[config.mk]
export PLATFORM = asap7
export DESIGN_NAME = pe_output_drain
export DESIGN_NICKNAME = d
export VERILOG_FILES = /design/src/rtl/pe_output_drain.sv
export SDC_FILE = /design/constraint.sdc
export NUM_CORES = 1
export LEC_CHECK = 0
export ABC_CLOCK_PERIOD_IN_PS = 180
export CELL_PAD_IN_SITES_DETAIL_PLACEMENT = 0
export CELL_PAD_IN_SITES_GLOBAL_PLACEMENT = 1
export CORE_MARGIN = 0.75
export CORE_UTILIZATION = 43
export CORNER = BC
export DETAILED_ROUTE_END_ITERATION = 10
export DONT_BUFFER_PORTS = 1
export HOLD_SLACK_MARGIN = 5.0
export PLACE_DENSITY_LB_ADDON = 0.1
export SLEW_MARGIN = 20
export SYNTH_ARGS = -nofsm -noshare
export SYNTH_HDL_FRONTEND = slang
export SYNTH_SLANG_ARGS = --single-unit
[constraint.sdc]
# times in ps, capacitances in fF
create_clock -name clk -period 180 [get_ports clk]
set_input_delay 36 -clock clk [delete_from_list [all_inputs] [get_ports clk]]
set_output_delay 36 -clock clk [all_outputs]
set_load 2 [all_outputs]
[src/rtl/pe_output_drain.sv]
// Drains partial sums from a group of output PEs, block by block, after a tile completes.
// Each PE is read with a one-cycle strobe, and its sum is presented on a valid/ready stream.
module pe_output_drain #(
    parameter int O_PEGroupSize   = 4,
    parameter int O_PEAddrWidth   = 2,
    parameter int DataWidth       = 16,
    parameter int BlockCount      = 4,
    parameter int BlockCountWidth = 3,
    parameter int ReadLatency     = 1
) (
    input  logic                       clk,
    input  logic                       sclr,
    input  logic                       clk_en,
    input  logic                       start,
    output logic [O_PEAddrWidth-1:0]   O_Out_PEAddr,
    output logic                       O_RD_EN,
    input  logic [DataWidth-1:0]       PE_Data,
    output logic [DataWidth-1:0]       out_data,
    output logic                       out_valid,
    input  logic                       out_ready,
    output logic                       out_last,
    output logic [BlockCountWidth-1:0] block_idx,
    output logic                       busy,
    output logic                       done
);

    typedef enum logic [2:0] {
        S_IDLE = 3'd0,
        S_READ = 3'd1,
        S_WAIT = 3'd2,
        S_HOLD = 3'd3,
        S_DONE = 3'd4
    } state_t;

    localparam logic [O_PEAddrWidth-1:0]   LastAddr  = O_PEAddrWidth'(O_PEGroupSize - 1);
    localparam logic [BlockCountWidth-1:0] LastBlock = BlockCountWidth'(BlockCount - 1);
    // Counts down to zero; the capture happens on the zero cycle, so load ReadLatency-1.
    localparam logic [2:0]                 LatLoad   = 3'(ReadLatency - 1);

    state_t     state_r;
    logic [2:0] lat_cnt_r;

    // Drain sequencer: all outputs are registered alongside the state.
    always_ff @(posedge clk) begin
        if (sclr) begin
            state_r      <= S_IDLE;
            lat_cnt_r    <= 3'd0;
            O_Out_PEAddr <= '0;
            O_RD_EN      <= 1'b0;
            out_data     <= '0;
            out_valid    <= 1'b0;
            out_last     <= 1'b0;
            block_idx    <= '0;
            busy         <= 1'b0;
            done         <= 1'b0;
        end else if (clk_en) begin
            case (state_r)
                S_IDLE: begin
                    done <= 1'b0;
                    if (start) begin
                        state_r      <= S_READ;
                        O_RD_EN      <= 1'b1;
                        busy         <= 1'b1;
                        O_Out_PEAddr <= '0;
                        block_idx    <= '0;
                    end else begin
                        state_r <= S_IDLE;
                    end
                end
                S_READ: begin
                    O_RD_EN   <= 1'b0;
                    lat_cnt_r <= LatLoad;
                    state_r   <= S_WAIT;
                end
                S_WAIT: begin
                    if (lat_cnt_r == 3'd0) begin
                        out_data  <= PE_Data;
                        out_valid <= 1'b1;
                        out_last  <= (O_Out_PEAddr == LastAddr);
                        state_r   <= S_HOLD;
                    end else begin
                        lat_cnt_r <= lat_cnt_r - 3'd1;
                    end
                end
                S_HOLD: begin
                    if (out_ready) begin
                        out_valid <= 1'b0;
                        out_last  <= 1'b0;
                        if (O_Out_PEAddr == LastAddr) begin
                            O_Out_PEAddr <= '0;
                            if (block_idx == LastBlock) begin
                                state_r <= S_DONE;
                                done    <= 1'b1;
                            end else begin
                                block_idx <= block_idx + 1'b1;
                                state_r   <= S_READ;
                                O_RD_EN   <= 1'b1;
                            end
                        end else begin
                            O_Out_PEAddr <= O_Out_PEAddr + 1'b1;
                            state_r      <= S_READ;
                            O_RD_EN      <= 1'b1;
                        end
                    end else begin
                        state_r <= S_HOLD;
                    end
                end
                S_DONE: begin
                    done         <= 1'b0;
                    busy         <= 1'b0;
                    O_Out_PEAddr <= '0;
                    block_idx    <= '0;
                    state_r      <= S_IDLE;
                end
                default: begin
                    state_r      <= S_IDLE;
                    O_RD_EN      <= 1'b0;
                    out_valid    <= 1'b0;
                    out_last     <= 1'b0;
                    busy         <= 1'b0;
                    done         <= 1'b0;
                    O_Out_PEAddr <= '0;
                    block_idx    <= '0;
                end
            endcase
        end
    end

endmodule

==> results, run 1 <==
- The required time reported for the critical path endpoint is between 200 and 250 ps.
- The least setup slack across all paths after layout is between 1.5 and 2 ps.
- The master of the slowest instance on the critical path is DFFHQNx1_ASAP7_75t_R.
- The total number of H-tree levels is 2.
- At the placement stage, the worst setup path has a slack of ~0.31 ps.
- Once layout is complete, the cells apart from fillers number around 270.
- Setup violations remaining at the end of the flow were counted as 0.
- Counting every net in the synthesized netlist gives a little over 200.
- The number of instances in the synthesized netlist is about 190.
- The worst path uses 99.0% of the clock period.
- The count of unresolved DRC violations after routing is 0.
- The worst hold path startpoint is clk_en.
- The number of antenna-violating nets in the routed design is 0.
- The max-capacitance violation count is 0.
- The number of diodes is 0.
- The first global-routing pass estimated approximately 730 um of wire.
- The top fanout value on the critical path is 22.
- The element type at the critical path start is a register.
- The root buffer cell chosen for the clock tree is BUFx2_ASAP7_75t_R.
- Timing would allow up to around 5600 MHz.
- The starting density of the core is between 40% and 50%.
- In this design, the largest share of critical-path delay is due to simple AND/OR/NAND/NOR gates.
- The internal power of the cells is roughly 0.39 mW.
- The worst path needs between 150 and 200 ps of the cycle, external delays included.
- The count of buffers added on input and output ports is 0.
- The number of iterations in the first detailed-routing pass is 2.
- The clock arrives with approximately 3 ps of skew.
- The logic gate share of total power is 14.8%.
- Global routing finished with a remaining overflow of 0.
- The worst register-to-register path ends at out_data[13].
- The routed wire length on M4 is 50 um.
- Counting flops and latches in the post-synthesis netlist gives 32.
- Detailed routing placed a total of ~200 um of wire on M3.
- A synthesized cell averages about 0.13 sq um.
- Power spread over the standard cell area amounts to approximately 19000 mW/mm^2.
- The final layout contains around 240 nets.
- In this run the cell area of the synthesized design comes to about 24 sq um.
- The floorplan die width is approximately 8.9 um.
- The worst IR drop on VDD is ~4700 uV.
- Summed over all cells, the static leakage comes to ~17 nW.
- Headroom to the max-slew limit came out at a little under 70%.
- The routed length on M2 is 176 um.
- The longest clock path from root to sink contains 2 buffers.
- The violation count after the first detailed-route iteration is 18.
- The share of total power in sequential cells is between 50% and 60%.
- For the pin with the worst max-slew slack, the measured transition is 105 ps.
- The overall power of the completed layout is 0.526 mW.
- Together, buffers and inverters on the worst path number 2.
- Dividing the detail-routed via count by the number of cells gives roughly 6.2.
- The hold violation count in the final report is 0.
- The worst hold path was traced through 2 stages.
- The number of placed instances, taps included, is approximately 240.
- The largest net degree at the start of global routing is 24.
- The number of CTS-inserted buffers is 5.
- The number of global-route vias before repair is about 1600.
- The average wire per cell in the routed design is roughly 1.6 um.
- The area added between synthesis and finish is 17.2%.
- The critical path capture point type is a register.
- The die covers between 70 and 80 sq um.
- The switching portion of total power is between 20% and 30%.
- The final weighted congestion of routability-driven global placement is about 0.5.
- The total length of routed wires is between 400 and 500 um.
- The worst register-to-register path has a depth of 6.
- The die is between 8 and 9 um tall.
- After floorplanning, the core was sized to cover about 54 sq um.
- The delay of the slowest cell on the worst path is between 50 and 60 ps.
- The total negative setup slack is 0 ps.
- The critical path goes through AND3x1 -> INVx1 -> OR3x1 -> BUFx6f -> NAND2x1 -> OA211x2.
- The flow ran to the end, and the final reports show no timing, DRC or antenna violations.
- The clock latency of the later-clocked register in the worst-skew pair is 37 ps.
- For this run, the total global-route usage over all layers was measured as approximately 7.3%.
- The total I/O pin count is between 40 and 50.
- The number of slew-limit violations in the final report is 0.
- The number of distinct standard cells referenced by the synthesized netlist is 30.
- In this run the critical register-to-register path is launched from lat_cnt_r[1].
- Of the cells placed in the final design, the portion with a size suffix greater than 1 is between 30 and 40%.
- The count of synthesis-stage warnings from yosys is 1.
- In the layout the commonest cells are INVx1_ASAP7_75t_R (34), DFFHQNx1_ASAP7_75t_R (31), BUFx2_ASAP7_75t_R (25).
- The TritonCTS clock tree is built.
- The routed via count is between 1500 and 2000.
- The worst min-delay path endpoint is busy.
- Data on the critical path arrives at its endpoint at slightly above 200 ps.
- The count of standard-cell rows is 27.
- For this design, the sink count on the clock tree is 32.
- Setup repair after global routing could not meet its margin everywhere.
- The clock transition at the registers of the reported paths is roughly 23 ps.
- The clock group share of total power is a little under a third.
- The worst hold path belongs to the class input port to register.
- The switching power is roughly 0.14 mW.
- The most common library cell in the layout ignoring fill and taps is INVx1_ASAP7_75t_R.
- The share of synthesized area occupied by flip-flops and latches is between 30 and 40%.
- The category of the critical setup timing path is register to register.
- The worst reg-to-reg setup slack is 2 ps.
- The HPWL after detailed placement is about 340 um.
==> synth_stat cells <==
master                count  share of area, %
OR4x1_ASAP7_75t_R         3               1.3
OAI21x1_ASAP7_75t_R       3               1.5
BUFx6f_ASAP7_75t_R        4               2.5
INVx5_ASAP7_75t_R         1              0.43
INVx1_ASAP7_75t_R        34               6.3
AO31x2_ASAP7_75t_R        1              0.99
AND2x2_ASAP7_75t_R        2              0.74
OR3x1_ASAP7_75t_R         7               2.6
BUFx2_ASAP7_75t_R         5               1.5
AOI211x1_ASAP7_75t_R      4               3.0
NOR2x1_ASAP7_75t_R        5               1.8
AO221x1_ASAP7_75t_R       1              0.62
OA21x2_ASAP7_75t_R        9               3.9
AND4x1_ASAP7_75t_R        3               1.3
OR2x2_ASAP7_75t_R         1              0.37
AO21x1_ASAP7_75t_R        8               3.0
XOR2x2_ASAP7_75t_R        1              0.68
AOI21x1_ASAP7_75t_R       6               3.0
DFFHQNx1_ASAP7_75t_R     32                39
NAND2x1_ASAP7_75t_R      19               7.0
OA211x2_ASAP7_75t_R      20               9.9
AOI221x1_ASAP7_75t_R      1              0.86
NAND3x1_ASAP7_75t_R       1              0.68
OA221x2_ASAP7_75t_R       1              0.99
BUFx3_ASAP7_75t_R         2              0.74
AND5x1_ASAP7_75t_R        2              0.99
INVx3_ASAP7_75t_R         1              0.31
AND3x1_ASAP7_75t_R        6               2.2
BUFx12f_ASAP7_75t_R       1               1.1
BUFx4f_ASAP7_75t_R        1              0.49
==> kinds of logic (layout without fill, tap and decap cells) <==
| kind of cell | after synthesis | after routing | synth area share, % |
|---|---|---|---|
| simple gates | 49 | 49 | 19.0 |
| flops | 32 | 32 | 39.4 |
| xor+xnor | 1 | 1 | 0.677 |
| buf+inv | 49 | 83 | 13.4 |
| compound gates | 54 | 54 | 27.5 |
==> metrics by stage <==
stage	cell area (sq um)	hold slack, ps	util [%]
2_1_floorplan	23.9	37.9	-
3_3_place_gp	25.4	31.6	47.2
3_5_place_dp	25.4	32.5	47.2
4_1_cts	27.0	5.01	50.0
5_1_grt	27.8	6.51	51.5
6_report	27.8	7.93	51.5
==> timing repair <==
item	CTS	global route
setup buffers	0	2
setup endpoints to repair	0	14
resized for setup	0	1
endpoints found under the hold margin	18	8
hold buffers	12	8
==> worst max-delay path by stage <==
stage          cells past startpoint          from            to  slack [ps]
2_1_floorplan                      8    state_r[0]  out_data[15]          -5
3_3_place_gp                       6  lat_cnt_r[1]      out_last           4
3_5_place_dp                       6  lat_cnt_r[1]  out_data[14]         0.3
4_1_cts                            6  lat_cnt_r[1]      out_last           1
5_1_grt                            6  lat_cnt_r[1]  out_data[14]          -3
6_report                           6  lat_cnt_r[1]  out_data[13]           2
==> power by group through the flow <==
stage	Clock [mW]	Combinational [mW]	Sequential, mW
6_report	0.162	0.0778	0.287
5_1_grt	0.174	0.0818	0.288
4_1_cts	0.165	0.0744	0.287
3_5_place_dp	0	0.0664	0.298
3_3_place_gp	0	0.0657	0.298
2_1_floorplan	0	0.0677	0.296
==> routing by layer <==
metal  track usage, %  share of wire (%)  vias to the layer above
M6                  0                  0                        0
M5               2.53                4.7                        0
M4               3.42                 11                       28
M1                  -                  -                      688
M2               16.0                 39                      884
M7                  0                  0                        -
M3               13.8                 45                       87
==> flip-flops by register name, summed over array words and instances (netlist names) <==
signal / flops
busy: 1
out_last: 1
lat_cnt_r: 3
out_valid: 1
state_r: 3
block_idx: 3
O_Out_PEAddr: 2
out_data: 16
done: 1
O_RD_EN: 1
==> cell type report <==
| cell class | instances | area, sq um |
|---|---|---|
| Sequential cell | 32 | 9.35 |
| Timing Repair Buffer | 39 | 3.18 |
| Tap cell | 54 | 1.57 |
| Fill cell | 291 | 26.2 |
| Multi-Input combinational cell | 104 | 11.3 |
| Clock inverter | 1 | 0.0729 |
| Inverter | 36 | 1.69 |
| Clock buffer | 7 | 0.598 |
(Power assumes the default switching activity.)
==> inputs of run 2 (changes only) <==
- PLACE_DENSITY: unset -> 0.76
- PLACE_DENSITY_LB_ADDON: 0.1 -> unset
==> results, run 2 (synthesis gave the netlist of run 1 again) <==
- The worst setup path is launched from a register.
- The final weighted congestion of routability-driven global placement is between 0.5 and 0.6.
- Before antenna repair, the detailed router went through 2 iterations.
- The library cell used most frequently in the layout, excluding fill and tap cells, is INVx1_ASAP7_75t_R.
- The number of buffers and inverters on the critical path is 2.
- In this run the power density over the cells is 19500 mW/mm^2.
- The smallest clock period supported by the final layout is computed as 176 ps.
- The delay of the slowest cell on the worst path is between 50 and 60 ps.
- The fraction of final layout cells sized beyond drive strength 1 is ~37%.
- The data arrival time of the critical path is between 200 and 250 ps.
- The post-layout instance area is 27.3 sq um.
- The master of the slowest instance on the critical path is DFFHQNx1_ASAP7_75t_R.
- In this run the worst path has a maximum fanout of 16.
- Summing over every cut layer, the via total after detailed routing is between 1500 and 2000.
- The type of the worst min-delay path is input port to register.
- Dividing the detail-routed via count by the number of cells gives 6.49.
- The critical path is of the register to register type.
- Compared with the post-synthesis result, the final layout area differs by 15.3%.
- The number of slew-limit violations in the final report is 0.
- The TritonCTS clock tree is built.
- The overall track demand over capacity in global routing is under 10%.
- The clock passes through at most 2 buffers.
- Clock-pin slew was measured on the worst setup and hold paths at between 20 and 25 ps.
- The top register by number of flip-flops is out_data.
- The post-route clock period utilization is ~100%.
- After clock tree synthesis, the flow added hold-fix buffers numbering 2.
- The clock tree synthesis step divided the H-tree into 2 levels.
- Summed over all nets, wire length on M4 after detailed routing comes to about 47 um.
- From left edge to right edge, the die measures roughly 8.9 um.
- The global-route wire length before repair is 702 um.
- The later pin in the worst-skew pair is clocked with a latency of 36 ps.
- Among the stages of the critical path, the cell type that occurs most often is OR3x1_ASAP7_75t_R.
- The placed instances occupy a cell area of around 25 sq um.
- Once the clock tree was built, the resizer swapped 0 gates to a different size.
- The family with the most delay on the worst path is simple AND/OR/NAND/NOR gates.
- The count of standard-cell rows is 27.
- For the final database, setup skew stands at 2.91 ps.
- The number of setup violations in the final report is 0.
- Once layout is complete, the utilization of the core stands at between 50% and 60%.
- After legalization and detailed placement, the total HPWL measured 327 um.
- In the final design database the tool counted approximately 230 nets.
- CTS placed an instance of BUFx2_ASAP7_75t_R at the clock tree root.
- The floorplan step defined a die boundary enclosing between 70 and 80 sq um.
- The final-layout fill cell count is between 200 and 300.
- The total negative setup slack is 0 ps.
- Global routing finished with a remaining overflow of 0.
- For this configuration, the core starts out at a cell density of a little over two fifths.
- VDD sags by at most roughly 5200 uV.
- The register with the most flip-flops in the layout has 16 of them.
- The max-capacitance violation count is 0.
- Total power for the finished layout comes to 0.532 mW.
- The total length of routed M3 wires is 219 um.
- In the layout the commonest cells are INVx1_ASAP7_75t_R (34), DFFHQNx1_ASAP7_75t_R (32), BUFx2_ASAP7_75t_R (25).
- The total I/O pin count is 47.
- Entering global routing, the biggest net connects 24 pins.
- Setup repair after global routing left no endpoint under its margin.
- The number of global-route vias before repair is between 1500 and 2000.
- In this run, CTS created clock tree buffers numbering 5.
- The static power due to leakage is around 17 nW.
- The required time reported for the critical path endpoint is between 200 and 250 ps.
- The total length of routed wires is ~450 um.
- The violation count after the first detailed-route iteration is 27.
- The final hold slack is between 9 and 10 ps.
- The highest achievable clock rate is 5690 MHz.
- The number of buffer cells added on primary ports is 0.
- The repair_antennas step left the layout with diodes totalling 0.
- From bottom edge to top edge, the die measures approximately 9 um.
- The region available for standard cell placement spans 53.9 sq um.
- Traced cell by cell, the critical path runs through INVx5 -> OR3x1 -> OR3x1 -> BUFx6f -> NAND2x1 -> OA211x2.
- The routed length on M2 is ~160 um.
- The clock sink count is 32.
- The count of unresolved DRC violations after routing is 0.
- The actual slew at the worst max-slew pin is between 100 and 150 ps.
- Dividing the detail-routed wire length by the instance count gives ~1.7 um.
- The run finished with clean final reports.
- In this run the remaining antenna-violating nets after routing total 0.
- The worst relative slew slack is roughly two thirds.
- The hold violation count in the final report is 0.
- The number of setup buffers added after CTS is 0.
- The worst setup path is captured at a register.
## run 2: cell count changes in the layout (fill, tap and decap cells not counted), sizes merged
cell	delta
INV	-1
BUF	-6
## run 2: cell type report
type                       instances  area [sq um]  share of cell area, %
multi-input combinational        104          11.3                   41.4
sequential                        32          9.33                   34.2
timing repair buffer              33          2.73                   9.99
inverter                          36          1.69                   6.20
tap                               54          1.57                   5.77
clock buffer                       7         0.671                   2.46
## run 2: worst paths after layout
path                            startpoint           to  slack [ps]  cells after the start
worst max register to register  state_r[2]  out_data[6]           4                      6
worst max-delay path            state_r[2]  out_data[6]           4                      6
worst min-delay path                clk_en         busy          10                      2
worst min register to register        done         done          40                      1
## run 2: layer usage
metal | GRT usage, % | share of wire (%) | vias up
M6 | 0 | 0 | 0
M7 | 0 | 0 | -
M4 | 3.47 | 11 | 30
M5 | 3.25 | 4.0 | 0
M1 | - | - | 675
M3 | 13.7 | 49 | 100
M2 | 14.2 | 36 | 922
## run 2: worst reg2reg max path, stage by stage (launching register included)
cell and delay, ps:
DFFHQNx1_ASAP7_75t_R 51, INVx5_ASAP7_75t_R 8, OR3x1_ASAP7_75t_R 22, OR3x1_ASAP7_75t_R 30
BUFx6f_ASAP7_75t_R 23, NAND2x1_ASAP7_75t_R 13, OA211x2_ASAP7_75t_R 20
## run 2: where the power goes
part,internal (mW),switching [mW]
logic,0.0375,0.0393
clock network,0.0818,0.0870
registers,0.280,0.00709
total,0.399,0.133
## run 2: stage by stage
step / setup slack, ps / std cells
floorplan: -4.83 / 185
global placement: 6.82 / 240
detailed placement: 4.75 / 240
CTS: 5.81 / 249
global route: 0.213 / 266
finish: 4.25 / 266
